File: config.mk
export PLATFORM = asap7
export DESIGN_NAME = lcd_refresh_ctrl
export DESIGN_NICKNAME = d
export VERILOG_FILES = /design/src/rtl/lcd_pkg.sv /design/src/rtl/lcd_byte_writer.sv /design/src/rtl/lcd_refresh_ctrl.sv
export SDC_FILE = /design/constraint.sdc
export NUM_CORES = 1
export LEC_CHECK = 0
export BUFFER_PORTS_ARGS = -buffer_cell BUFx2_ASAP7_75t_R
export CORE_UTILIZATION = 60
export CORNER = TC
export DETAILED_ROUTE_END_ITERATION = 6
export HOLD_SLACK_MARGIN = 15.0
export PLACE_DENSITY = 0.91
export SKIP_LAST_GASP = 1
export SLEW_MARGIN = 20
export SYNTH_ARGS = -nofsm -noshare
export SYNTH_HDL_FRONTEND = slang
export SYNTH_SLANG_ARGS = --single-unit
File: constraint.sdc
# times in ps, capacitances in fF
create_clock -name clk -period 620 [get_ports clk]
set_input_delay 62 -clock clk [delete_from_list [all_inputs] [get_ports clk]]
set_output_delay 62 -clock clk [all_outputs]
set_load 1 [all_outputs]
File: src/rtl/lcd_pkg.sv
// Shared state encodings, HD44780-style command bytes and small helpers for the LCD refresh controller.
// Pure declarations: no latency, no flow control.
package lcd_pkg;

  typedef enum logic [2:0] {
    PWR_WAIT,
    INIT_CMD,
    IDLE,
    ADDR,
    FETCH,
    WRITE,
    WAIT
  } state_t;

  typedef enum logic [2:0] {
    W_IDLE,
    W_SETUP,
    W_PULSE,
    W_HOLD,
    W_WAIT
  } wr_state_t;

  typedef enum logic [1:0] {
    K_INIT,
    K_ADDR,
    K_CHAR
  } kind_t;

  localparam logic [7:0] CMD_FUNC_SET = 8'h38;
  localparam logic [7:0] CMD_DISP_ON  = 8'h0C;
  localparam logic [7:0] CMD_ENTRY    = 8'h06;
  localparam logic [7:0] CMD_CLEAR    = 8'h01;
  localparam logic [7:0] CMD_LINE1    = 8'h80;
  localparam logic [7:0] CMD_LINE2    = 8'hC0;

  function automatic int unsigned max_u(input int unsigned a, input int unsigned b);
    return (a > b) ? a : b;
  endfunction

  function automatic logic [7:0] init_cmd(input logic [1:0] step);
    logic [7:0] c;
    case (step)
      2'd0:    c = CMD_FUNC_SET;
      2'd1:    c = CMD_DISP_ON;
      2'd2:    c = CMD_ENTRY;
      default: c = CMD_CLEAR;
    endcase
    return c;
  endfunction

endpackage

File: src/rtl/lcd_byte_writer.sv
// Writes one byte to the LCD: 1 setup cycle, E_PULSE cycles of e high, 1 hold cycle, then wait_len idle cycles.
// done is high during the last cycle of the byte; go is only accepted while idle.
module lcd_byte_writer
  import lcd_pkg::*;
#(
  parameter int unsigned E_PULSE = 4,
  parameter int unsigned WW      = 17
) (
  input  logic          clk,
  input  logic          rst,
  input  logic          go,
  input  logic          rs,
  input  logic [7:0]    data,
  input  logic [WW-1:0] wait_len,
  output logic          done,
  output logic          lcd_rs,
  output logic          lcd_e,
  output logic [7:0]    lcd_data
);

  localparam int unsigned PW = (E_PULSE > 1) ? $clog2(E_PULSE) : 1;
  localparam logic [PW-1:0] P_LAST = PW'(E_PULSE - 1);

  wr_state_t     wst;
  logic [PW-1:0] pcnt;
  logic [WW-1:0] wlen;
  logic [WW-1:0] rem;

  always_ff @(posedge clk or negedge rst) begin
    if (!rst) begin
      wst      <= W_IDLE;
      pcnt     <= '0;
      wlen     <= '0;
      rem      <= '0;
      done     <= 1'b0;
      lcd_rs   <= 1'b0;
      lcd_e    <= 1'b0;
      lcd_data <= 8'h00;
    end else begin
      done <= 1'b0;
      case (wst)
        W_IDLE: begin
          if (go) begin
            lcd_rs   <= rs;
            lcd_data <= data;
            wlen     <= wait_len;
            wst      <= W_SETUP;
          end
        end
        W_SETUP: begin
          lcd_e <= 1'b1;
          pcnt  <= '0;
          wst   <= W_PULSE;
        end
        W_PULSE: begin
          if (pcnt == P_LAST) begin
            lcd_e <= 1'b0;
            done  <= (wlen == '0);
            wst   <= W_HOLD;
          end else begin
            pcnt <= pcnt + 1'b1;
          end
        end
        W_HOLD: begin
          if (wlen == '0) begin
            wst <= W_IDLE;
          end else begin
            // rem counts the wait cycles still to go after the current one
            rem  <= wlen - 1'b1;
            done <= (wlen == WW'(1));
            wst  <= W_WAIT;
          end
        end
        W_WAIT: begin
          if (rem == '0) begin
            wst <= W_IDLE;
          end else begin
            rem  <= rem - 1'b1;
            done <= (rem == WW'(1));
          end
        end
        default: wst <= W_IDLE;
      endcase
    end
  end

endmodule

File: src/rtl/lcd_refresh_ctrl.sv
// Power-up init of a 2x16 character LCD, then on request refreshes both lines from a registered character source.
// Each character is fetched with a 2-cycle source latency; start is a level, sampled only in IDLE.
module lcd_refresh_ctrl
  import lcd_pkg::*;
#(
  parameter int unsigned E_PULSE   = 4,
  parameter int unsigned INIT_WAIT = 20000,
  parameter int unsigned CMD_WAIT  = 2000,
  parameter int unsigned CLR_WAIT  = 80000,
  parameter int unsigned CHAR_WAIT = 50
) (
  input  logic       clk,
  input  logic       rst,
  input  logic       start,
  input  logic [7:0] char_in,
  output logic [4:0] index,
  output logic       lcd_rs,
  output logic       lcd_rw,
  output logic       lcd_e,
  output logic [7:0] lcd_data,
  output logic       busy,
  output logic       frame_done
);

  localparam int unsigned WAIT_MAX = max_u(max_u(INIT_WAIT, CLR_WAIT), max_u(CMD_WAIT, CHAR_WAIT));
  localparam int unsigned WW       = $clog2(WAIT_MAX + 1);

  localparam logic [WW-1:0] INIT_LAST = WW'(INIT_WAIT - 1);
  localparam logic [WW-1:0] CMD_LEN   = WW'(CMD_WAIT);
  localparam logic [WW-1:0] CLR_LEN   = WW'(CLR_WAIT);
  localparam logic [WW-1:0] CHAR_LEN  = WW'(CHAR_WAIT);

  state_t        state;
  kind_t         kind;
  logic [WW-1:0] cnt;
  logic [1:0]    init_idx;
  logic [1:0]    fph;
  logic [4:0]    pos;
  logic          go;
  logic          wr_rs;
  logic [7:0]    wr_dat;
  logic [WW-1:0] wr_len;
  logic          wr_done;

  assign lcd_rw = 1'b0;

  always_ff @(posedge clk or negedge rst) begin
    if (!rst) begin
      state      <= PWR_WAIT;
      kind       <= K_INIT;
      cnt        <= '0;
      init_idx   <= 2'd0;
      fph        <= 2'd0;
      pos        <= 5'd0;
      go         <= 1'b0;
      wr_rs      <= 1'b0;
      wr_dat     <= 8'h00;
      wr_len     <= '0;
      index      <= 5'd0;
      busy       <= 1'b1;
      frame_done <= 1'b0;
    end else begin
      go         <= 1'b0;
      frame_done <= 1'b0;
      case (state)
        PWR_WAIT: begin
          if (cnt == INIT_LAST) begin
            cnt   <= '0;
            state <= INIT_CMD;
          end else begin
            cnt <= cnt + 1'b1;
          end
        end
        INIT_CMD: begin
          go     <= 1'b1;
          wr_rs  <= 1'b0;
          wr_dat <= init_cmd(init_idx);
          wr_len <= (init_idx == 2'd3) ? CLR_LEN : CMD_LEN;
          kind   <= K_INIT;
          state  <= WAIT;
        end
        IDLE: begin
          if (start) begin
            pos   <= 5'd0;
            busy  <= 1'b1;
            state <= ADDR;
          end
        end
        ADDR: begin
          go     <= 1'b1;
          wr_rs  <= 1'b0;
          wr_dat <= pos[4] ? CMD_LINE2 : CMD_LINE1;
          wr_len <= CMD_LEN;
          kind   <= K_ADDR;
          state  <= WAIT;
        end
        FETCH: begin
          // The source answers one cycle after it sees index, so sample on the second edge.
          case (fph)
            2'd0: begin
              index <= pos;
              fph   <= 2'd1;
            end
            2'd1: fph <= 2'd2;
            default: begin
              wr_dat <= char_in;
              fph    <= 2'd0;
              state  <= WRITE;
            end
          endcase
        end
        WRITE: begin
          go     <= 1'b1;
          wr_rs  <= 1'b1;
          wr_len <= CHAR_LEN;
          kind   <= K_CHAR;
          state  <= WAIT;
        end
        WAIT: begin
          if (wr_done) begin
            case (kind)
              K_INIT: begin
                if (init_idx == 2'd3) begin
                  busy  <= 1'b0;
                  state <= IDLE;
                end else begin
                  init_idx <= init_idx + 2'd1;
                  state    <= INIT_CMD;
                end
              end
              K_ADDR: state <= FETCH;
              K_CHAR: begin
                if (pos == 5'd31) begin
                  frame_done <= 1'b1;
                  busy       <= 1'b0;
                  state      <= IDLE;
                end else if (pos == 5'd15) begin
                  pos   <= 5'd16;
                  state <= ADDR;
                end else begin
                  pos   <= pos + 5'd1;
                  state <= FETCH;
                end
              end
              default: begin
                busy  <= 1'b0;
                state <= IDLE;
              end
            endcase
          end
        end
        default: begin
          busy  <= 1'b1;
          state <= PWR_WAIT;
        end
      endcase
    end
  end

  lcd_byte_writer #(
    .E_PULSE(E_PULSE),
    .WW     (WW)
  ) u_writer (
    .clk     (clk),
    .rst     (rst),
    .go      (go),
    .rs      (wr_rs),
    .data    (wr_dat),
    .wait_len(wr_len),
    .done    (wr_done),
    .lcd_rs  (lcd_rs),
    .lcd_e   (lcd_e),
    .lcd_data(lcd_data)
  );

endmodule

* After elaboration in Yosys (flattened, before gate mapping) *
Cells that the tools add are included.

storage, ports and cells
  output and inout bits = 18
  latch bits = 0
  memories kept = 0
  register bits = 115
  word-level logic and storage cells = 146
  bits of input ports = 11
  RAM bits = 0
  bits in read-only memories = 0

operators by class
  div/mod/pow operators = 0
  bitwise logic cells = 2
  $lt $le $gt $ge = 0
  shift-type cells = 0
  add/sub/neg operators = 6
  multipliers = 0
  equal/unequal tests = 37
  muxes and demuxes = 52
  reduce and logical (&&, ||, !) cells = 28

operator list
  operator                                               count
  two-way mux 17 bit                                     4
  one-hot mux 17 bit (3 select lines)                    1
  equality test 17 x 1 -> 1 bit, second input constant   2
  zero test 17 bit                                       2
  one-hot mux 17 bit (2 select lines)                    1
  subtractor 17 x 1 -> 17 bit, second input constant     2
  two-way mux 3 bit                                      10
  one-hot mux 3 bit (5 select lines)                     2
  two-way mux 5 bit                                      5
  one-hot mux 8 bit (3 select lines)                     1
  inequality test 2 bit, second input constant           10
  one-hot mux 6 bit (3 select lines)                     1
  adder 17 x 1 -> 17 bit, second input constant          1
  equality test 17 x 15 -> 1 bit, second input constant  1
  two-way mux 1 bit                                      13
  equality test 3 x 2 -> 1 bit, second input constant    4
  equality test 3 bit, second input constant             4
  one-hot mux 5 bit (2 select lines)                     1
  AND reduction 2 bit                                    5
  one-hot mux 1 bit (3 select lines)                     3
  one-hot mux 3 bit (3 select lines)                     1
  equality test 2 bit, second input constant             4
  two-way mux 8 bit                                      1
  one-hot mux 2 bit (2 select lines)                     2
  other kinds (24)                                       44

* Longest topological paths before layout *
Gate-level depths: netlist (run 1).

  depth in word-level cells = 6
  depth in mapped cells = 8
  gate-level depth less buffers = 6

* By module *
From an unflattened synthesis (run 1), not the netlist that was laid out.

second synthesis, totals
  cells, all modules = 587
  area total of the unflattened synthesis = 84.593 µm²

modules (own cells, without submodules)
  module            cells each  sequential area each (µm²)  instances  area each (µm²)
  lcd_byte_writer   309         18.954                      1          43.798
  lcd_refresh_ctrl  278         19.712                      1          40.795

* Least setup slack after synthesis (run 1) *
OpenSTA, ideal clock, no wires.

  path kind = reg-to-reg
  start point = register u_writer.rem[12]
  end point = register u_writer.rem[9]
  data arrival time = 260.8 ps
  clock period less this slack = 286.5 ps
  stages on the path, launching flop included = 8
  required time = 594.4 ps
  path slack = 333.5 ps
  cells stage by stage = DFFASRHQNx1 AND5x1 AO211x2 AND3x4 INVx2 BUFx6f OA211x2 AOI21x1

between the ends
  cells in the longest elaborated chain, start to end = 3

RTL lines
  item                             RTL line               RTL
  from (decl)                      lcd_byte_writer.sv:27  logic [WW-1:0] rem;
  from (signal assigned)           lcd_byte_writer.sv:69  rem <= wlen - 1'b1;
  from (signal assigned)           lcd_byte_writer.sv:78  rem <= rem - 1'b1;
  zero test 17 bit                 lcd_byte_writer.sv:75  if (rem == '0) begin
  inequality test 2 bit (no line)  -
  AND reduction 3 bit (no line)    -

No other way between the ends.
A chain may end at the register's enable or synchronous reset.

* Worst setup path in the final report (run 1) *
  start point = register u_writer.rem[1]
  end point = register u_writer.rem[9]

between the ends
  cells in the longest elaborated chain, start to end = 3
  elaborated cells on any way between the ends = 6
  classes of those cells = 1 x add/sub; 1 x eq/ne; 2 x mux; 2 x reduce/logical

RTL lines
  item                                                                        RTL line
  subtractor 17 x 1 -> 17 bit or zero test 17 bit (tied branches)             lcd_byte_writer.sv:78, lcd_byte_writer.sv:75
  two-way mux 17 bit or inequality test 2 bit (tied branches)                 -
  one-hot mux 17 bit (2 select lines) or AND reduction 3 bit (tied branches)  -

Parallel ways exist; a longest one is shown, timed or not. The select of a mux whose other input is x is not followed.

==> results.cfg, run 1 <==
[status]
status = complete, no violations

[placement]
post-dp-hpwl_um = 852
place_congestion = 0.540
port_buffers = 27
pre_cts_ws_ps = 243
placed_area_um2 = 78.0

[sta]
fmax_ghz = 2.62
final.min_clock_period_ps = 381
skew_ps = 5.30
maxSlewViolCount = 0
hold_viol = 0
period_share_pct = 61.5
fin_hold_ws_ps = 22.1
finalWorstSetupSlack_ps = 239
fin_tns_setup_ps = 0
setup_violations = 0
slew_headroom_pct = 41.6
rsz0062_at_grt = no
worstMarginPinSlew_ps = 187

[floorplan]
die-area_um2 = 167
ios = 29
die_y_um = 12.9
core_area_um2 = 117
rows = 40
die_w_um = 12.9
start_util_pct = 61.1

[final_layout]
area_growth_pct = 11.8
antenna_cells = 0
finalInstanceArea_um2 = 80.1
fin_nets = 600
drive_gt1_share_pct = 26.3
num-fill-cells = 538

[synthesis]
syn_area_per_cell_um2 = 0.148
synth.distinct_cells = 43
async_flop_share_pct = 100
synth_seq_cells = 90
syn_inst = 484
syn_area_um2 = 71.7
ys_seq_area_share_pct = 47.6
ys_warn_count = 1
synth_flop_cell = DFFASRHQNx1

[worst_hold_path]
hold_path.class = in2async

[clock_network]
cts-root-buf = BUFx4
ctsResizeCount = 0
cts_max_path_buffers = 2
cts_made_buffers = 9
postCtsHoldBufs = 1
clk_latency_ps = 67
path_clk_slew_ps = 29
cts.sinks = 90
cts_setup_buffers = 0
cts_max_level = 3
cts_tree = built

[global_route]
grt_pass1_vias = 4440
overflow = 0
m3_usage_pct = 18.9
grt_use_m2_pct = 20.7
grt_pass1_wl_um = 1980
use_m4_pct = 1.61
grt_max_degree = 47
grt.total_usage_pct = 8.96
grt.busiest_layer = M2

[worst_setup_path]
end_kind = register
worstSetupStartpointType = register
path_cells = AND4x1, AO211x2, AND3x4, INVx2, OA211x2, AOI21x1
cpPeakStageDelay_ps = 77
r2r_end = u_writer.rem[9]
cp_slowest_cell = DFFASRHQNx1
rr_worst_depth = 6
timing.rr.start = u_writer.rem[1]
critPathBufInv = 1
worstPathMaxFanout = 21
cp.required_ps = 667
r2r_slack_ps = 239
worst_ep_arrival_time_ps = 428
worst_path_dominant_cell_family = compound AO/OA/AOI/OAI gates
criticalPathCategory = reg2reg

[drt]
wl_per_cell_um = 1.75
wirelength_um = 1180
drtIter0Drc = 120
antenna_left = 0
dr_total_vias = 4807
drc = 0
via_per_inst = 7.13
firstDrtPassIters = 4

[power]
power.density_nw_per_um2 = 2560
ir_drop_mv = 1.93
p_leak_nw = 64.8

[run]
cap_violations = 0
==> cells in the final DEF, fill, tap and decap left out, types with 3 or more instances in the layout <==
cell type	instances
AND2x2	25
AND3x1	19
AND4x1	11
AND5x1	5
AO21x1	29
AO221x1	6
AO32x1	7
AOI21x1	17
BUFx2	27
BUFx4	9
DFFASRHQNx1	90
INVx1	59
NAND2x1	30
NOR2x1	11
OA211x2	4
OA21x2	38
OA22x2	3
OAI21x1	21
OR2x2	11
OR3x1	17
OR4x1	14
OR5x1	3
TIEHIx1	90
XNOR2x2	5
XOR2x2	14
==> per-stage QoR <==
step / std cells / util (%) / power, mW
floorplan: 573 / - / 0.104
global placement: 657 / 66.5 / 0.109
detailed placement: 657 / 66.5 / 0.109
CTS: 674 / 68.3 / 0.205
global route: 674 / 68.3 / 0.211
finish: 674 / 68.3 / 0.205
==> report_power, final <==
part / switching [mW] / leakage (nW) / internal, mW
Sequential: 0 / 13.2 / 0.0962
Combinational: 0.00793 / 49.6 / 0.00135
Clock: 0.0659 / 1.97 / 0.0335
Total: 0.0739 / 64.8 / 0.131
==> registers in the layout, summed over array words and instances, names as in the netlist, 2 cells and up <==
signal	flops
u_writer.lcd_data	8
pos	5
wr_dat	8
index	5
init_idx	2
u_writer.pcnt	2
cnt	17
wr_len	5
u_writer.wlen	5
u_writer.wst	3
fph	2
state	3
u_writer.rem	17
==> cell families (layout without fill, tap and decap cells) <==
group	Yosys count	in the layout	synth area share (%)
xor gates and xnor gates	19	19	4.25
buffers and inverters	84	105	6.47
AOI/OAI and AO/OA	134	134	20.9
DFF	90	90	47.6
other	2	91	0.122
and+or+nand+nor	155	155	20.7
==> final cells by class <==
type | count | area (um^2) | area share, %
Timing Repair Buffer | 29 | 2.14 | 2.68
Multi-Input combinational cell | 308 | 32.8 | 41.0
Tap cell | 80 | 2.33 | 2.91
Clock inverter | 7 | 1.14 | 1.42
Sequential cell | 90 | 34.1 | 42.6
Inverter | 60 | 2.64 | 3.30
Clock buffer | 9 | 0.919 | 1.15
Tie cell | 91 | 3.98 | 4.97
==> worst max path at each step <==
| stage | startpoint | to | slack [ps] | cells past startpoint |
|---|---|---|---|---|
| after floorplan | u_writer.rem[12] | u_writer.rem[9] | 334 | 7 |
| after global placement | u_writer.rem[1] | u_writer.rem[9] | 253 | 6 |
| after detailed placement | u_writer.rem[1] | u_writer.rem[9] | 243 | 6 |
| after CTS | u_writer.rem[1] | u_writer.rem[9] | 242 | 6 |
| after global routing | u_writer.rem[1] | u_writer.rem[9] | 225 | 6 |
| final | u_writer.rem[1] | u_writer.rem[9] | 239 | 6 |
==> synthesized netlist by cell type (2+ instances only) <==
cell	instances	area (um^2)
OR3x1	17	1.49
OR5x2	2	0.262
AND4x1	11	1.12
DFFASRHQNx1	90	34.1
AO21x1	29	2.54
BUFx2	17	1.24
AND2x2	25	2.19
NAND2x1	30	2.62
OR5x1	3	0.350
OR2x2	11	0.962
AO211x2	2	0.467
AND5x1	5	0.583
OA21x2	38	3.88
OA22x2	3	0.437
NOR2x1	11	0.962
AO221x1	6	0.875
OAI21x1	21	2.45
AO32x1	7	0.816
BUFx6f	2	0.292
XOR2x2	14	2.25
OA211x2	4	0.467
XNOR2x2	5	0.802
INVx1	59	2.58
AND3x1	19	1.66
OR4x1	14	1.43
OAI22x1	2	0.292
BUFx3	4	0.350
AOI21x1	17	1.98
AOI22x1	2	0.292
==> routing by layer <==
layer  up-vias  wire [um]
M1        1789          -
M2        2632        406
M3         344        622
M4          42        120
M5           0         29
M6           0          0
M7           -          0
(Power assumes the default switching activity.)
==> run 2: changes to the inputs <==
CORE_UTILIZATION = 55   (was 60)
PLACE_DENSITY = 0.89   (was 0.91)
clock period = 327 ps   (was 620 ps; I/O delays follow)
==> run 2 against run 1 <==
Critical path depth increased by 1. Fmax increased by 26%. Die area increased by 7.7%. Final cell count increased by 5.9%. Sequential power increased by 90%. Flip-flop and latch count unchanged. Power increased by 95%. Combinational power increased by 120%. Register-to-register slack got worse by 210 ps. Global-route usage decreased by 0.13 points.
==> results.cfg, run 2 (synthesis results as in run 1) <==
[sta]
maxSlewViolCount = 0
rsz0062_at_grt = no
setup_violations = 0
finalWorstSetupSlack_ps = 24.6
fmax_ghz = 3.31
final.min_clock_period_ps = 302
fin_tns_setup_ps = 0
worstMarginPinSlew_ps = 139
hold_viol = 0
slew_headroom_pct = 56.5
skew_ps = 4.43
period_share_pct = 92.5

[worst_setup_path]
path_cells = AND4x1, AO211x2, AND3x4, INVx2, BUFx6f, AO21x1, NAND2x1
worstPathMaxFanout = 14
worstSetupStartpointType = register
worst_ep_arrival_time_ps = 350
timing.rr.start = u_writer.rem[9]
cp_slowest_cell = DFFASRHQNx1
rr_worst_depth = 7
r2r_slack_ps = 25
criticalPathCategory = reg2reg
critPathBufInv = 2
end_kind = register
r2r_end = u_writer.rem[13]
worst_path_dominant_cell_family = simple AND/OR/NAND/NOR gates
cpPeakStageDelay_ps = 78
cp.required_ps = 375

[status]
status = complete, no violations

[clock_network]
cts_max_level = 3
cts_made_buffers = 9
cts_tree = built
cts.sinks = 90
clk_latency_ps = 66
ctsResizeCount = 0
cts_max_path_buffers = 2
cts-root-buf = BUFx4
cts_setup_buffers = 0
postCtsHoldBufs = 12
path_clk_slew_ps = 28

[placement]
place_inst = 685
port_buffers = 27
pre_cts_ws_ps = 29.9
place_congestion = 0.544
post-dp-hpwl_um = 922

[floorplan]
start_util_pct = 57.1
ios = 29
die_w_um = 13.4
die_y_um = 13.4
die-area_um2 = 180
rows = 41
core_area_um2 = 126

[drt]
wirelength_um = 1250
via_per_inst = 6.92
antenna_left = 0
drc = 0
drtIter0Drc = 187
dr_total_vias = 4944
wl_per_cell_um = 1.75
firstDrtPassIters = 4

[power]
seqPwrFrac_pct = 45.7
combinationalPowerShare_pct = 5.2
ir_drop_mv = 2.29
net-switching-power_mw = 0.131
total_power_mw = 0.399
power.density_nw_per_um2 = 4810
p_leak_nw = 71.3
intPower_mw = 0.268
clockPowerShare_pct = 49.1
swShare_pct = 32.9

[worst_hold_path]
hold_path_depth = 5
hold_start = char_in[7]
min_to = wr_dat[7]
hold_path.class = in2reg

[global_route]
overflow = 0
grt.total_usage_pct = 8.83
grt_max_degree = 42
grt_pass1_wl_um = 2090
grt_pass1_vias = 4571

[run]
cap_violations = 0

[final_layout]
drive_gt1_share_pct = 30.7
final_util_pct = 66.2
area_growth_pct = 16.0
antenna_cells = 0
final_cell_mix = DFFASRHQNx1, TIEHIx1, INVx1, BUFx2, OA21x2
fin_nets = 638
reg_top3 = cnt x17, u_writer.rem x17
stdcell_count = 714
## run 2: per-layer routing
metal  global-route usage (%)  wire length (um)
M2                       19.9               418
M7                          0                 0
M3                       18.6               661
M4                       2.07               131
M6                          0                 0
M5                       2.77                36
## run 2: worst register-to-register path: stages, from the launching register on
cell         delay [ps]
DFFASRHQNx1          78
AND4x1               47
AO211x2              35
AND3x4               29
INVx2                26
BUFx6f               34
AO21x1               25
NAND2x1              11
## run 2: cell type report
class | count | area [um^2]
fill | 591 | 42.4
sequential | 90 | 34.1
multi-input combinational | 308 | 32.8
timing repair buffer | 67 | 5.41
tie | 91 | 3.98
inverter | 60 | 2.64
tap | 82 | 2.39
clock buffer | 11 | 1.30
clock inverter | 5 | 0.437
## run 2: through the flow
step,cell area (um^2),hold WS (ps)
after CTS,83.0,16.2
final,83.1,20.4
after detailed placement,80.4,47.0
after floorplan,75.6,6.03
after global routing,83.1,17.1
after global placement,80.4,47.5
## run 2: how the worst max path moves through the flow
stage,from,slack [ps],cells after the start,end
6_report,u_writer.rem[9],25,7,u_writer.rem[13]
3_5_place_dp,u_writer.rem[9],30,7,u_writer.rem[16]
5_1_grt,u_writer.rem[9],18,7,u_writer.rem[13]
2_1_floorplan,u_writer.rem[12],41,7,u_writer.rem[9]
3_3_place_gp,u_writer.rem[9],36,7,u_writer.rem[16]
4_1_cts,u_writer.rem[9],28,7,u_writer.rem[14]
## run 2: power groups by stage
stage               sequential (mW)  combinational, mW  clock (mW)
finish                        0.183             0.0207       0.196
global route                  0.182             0.0225       0.209
CTS                           0.183             0.0201       0.198
detailed placement            0.189             0.0176           0
global placement              0.189             0.0175           0
floorplan                     0.189            0.00853           0
==> run 3: changes to the inputs <==
CTS_BUF_LIST = BUFx4_ASAP7_75t_R BUFx8_ASAP7_75t_R BUFx16f_ASAP7_75t_R   (was unset)
TNS_END_PERCENT = 100   (was unset)
==> run 3 against run 2 <==
Die area unchanged. Via count up 1.3%. Cell area down 0.18%. Register-to-register slack hardly changed.
==> results.cfg, run 3 (synthesis results as in run 1) <==
[status]
status = complete, no violations

[power]
intPower_mw = 0.256
p_leak_nw = 71.0
swShare_pct = 33.9
total_power_mw = 0.388
power.density_nw_per_um2 = 4670
clockPowerShare_pct = 47.5
seqPwrFrac_pct = 47.1
ir_drop_mv = 2.15
net-switching-power_mw = 0.132
combinationalPowerShare_pct = 5.3

[placement]
pre_cts_ws_ps = 29.9
post-dp-hpwl_um = 922
port_buffers = 27
placed_area_um2 = 80.4
place_congestion = 0.544

[worst_setup_path]
worst_path_dominant_cell_family = simple AND/OR/NAND/NOR gates
worst_ep_arrival_time_ps = 350
critPathBufInv = 2
end_kind = register
cp.required_ps = 375
r2r_slack_ps = 24
path_cells = AND4x1, AO211x2, AND3x4, INVx2, BUFx6f, AO21x1, NAND2x1
worstSetupStartpointType = register
cp_slowest_cell = DFFASRHQNx1
criticalPathCategory = reg2reg
worstPathMaxFanout = 14
cpPeakStageDelay_ps = 78

[sta]
maxSlewViolCount = 0
setup_violations = 0
worstMarginPinSlew_ps = 140
fmax_ghz = 3.30
slew_headroom_pct = 56.2
skew_ps = 4.65
fin_tns_setup_ps = 0
rsz0062_at_grt = no
hold_viol = 0
period_share_pct = 92.6
finalWorstSetupSlack_ps = 24.4
final.min_clock_period_ps = 303

[worst_hold_path]
hold_path.class = in2reg

[floorplan]
die_y_um = 13.4
ios = 29
rows = 41
die-area_um2 = 180
die_w_um = 13.4
core_area_um2 = 126
start_util_pct = 57.1

[clock_network]
ctsResizeCount = 0
cts_max_path_buffers = 2
clk_latency_ps = 66
cts.sinks = 90
postCtsHoldBufs = 12
path_clk_slew_ps = 29
cts_setup_buffers = 0
cts-root-buf = BUFx4
cts_tree = built
cts_max_level = 3
cts_made_buffers = 9

[run]
cap_violations = 0

[final_layout]
final_util_pct = 66.1
drive_gt1_share_pct = 30.7
finalInstanceArea_um2 = 82.9
fin_nets = 638
final_cell_mix = DFFASRHQNx1, TIEHIx1, INVx1, BUFx2, OA21x2
antenna_cells = 0
reg_top3 = cnt x17, u_writer.rem x17
area_growth_pct = 15.7

[drt]
drc = 0
wl_per_cell_um = 1.76
antenna_left = 0
wirelength_um = 1250
via_per_inst = 7.02
drtIter0Drc = 195
dr_total_vias = 5009
firstDrtPassIters = 4

[global_route]
grt.total_usage_pct = 8.82
grt.busiest_layer = M2
grt_pass1_wl_um = 2090
grt_pass1_vias = 4569
m3_usage_pct = 18.6
use_m4_pct = 2.07
grt_max_degree = 42
grt_use_m2_pct = 19.9
overflow = 0
## run 3: cell count changes in the layout (fill, tap and decap cells not counted)
cell	before	now
BUFx10	1	0
INVx2	1	2
## run 3: layout make-up
type                    instances  area, um^2
fillers                       593        42.6
tie cells                      91        3.98
flip-flops and latches         90        34.1
repair buffers                 67        5.41
clock buffers                  10        1.09
multi-input cells             308        32.8
clock inverters                 6       0.496
well taps                      82        2.39
inverters                      60        2.64
## run 3: worst min-delay path, delay by kind of cell
| family | cells | cell delay [ps] |
|---|---|---|
| AOI/OAI and AO/OA | 2 | 40 |
| buffers and inverters | 2 | 32 |
## run 3: final timing paths
kind                                 startpoint               end  depth (start not counted)
min in group asynchronous                   rst          state[0]                          5
worst max-delay path            u_writer.rem[9]  u_writer.rem[13]                          7
worst max register to register  u_writer.rem[9]  u_writer.rem[13]                          7
worst min register to register       wr_len[10]        wr_len[10]                          1
worst min-delay path                 char_in[6]         wr_dat[6]                          4
max in group asynchronous                   rst              busy                          5
## run 3: stage by stage
step                      hold slack, ps  cells
after global routing                17.4    714
after floorplan                     6.03    573
after CTS                           16.6    713
after global placement              47.5    685
final                               20.7    714
after detailed placement            47.0    685
## run 3: metal layers
metal,routed length [um],part of all wire (%),vias to the layer above
M3,667,53,345
M1,-,-,1865
M6,0,0,0
M5,33,2.6,0
M4,135,11,34
M7,0,0,-
M2,418,33,2765
## run 3: power groups by stage
stage / Sequential [mW] / Combinational [mW] / Clock (mW)
2_1_floorplan: 0.189 / 0.00853 / 0
3_3_place_gp: 0.189 / 0.0175 / 0
3_5_place_dp: 0.189 / 0.0176 / 0
4_1_cts: 0.183 / 0.0201 / 0.186
5_1_grt: 0.182 / 0.0225 / 0.197
6_report: 0.183 / 0.0207 / 0.184
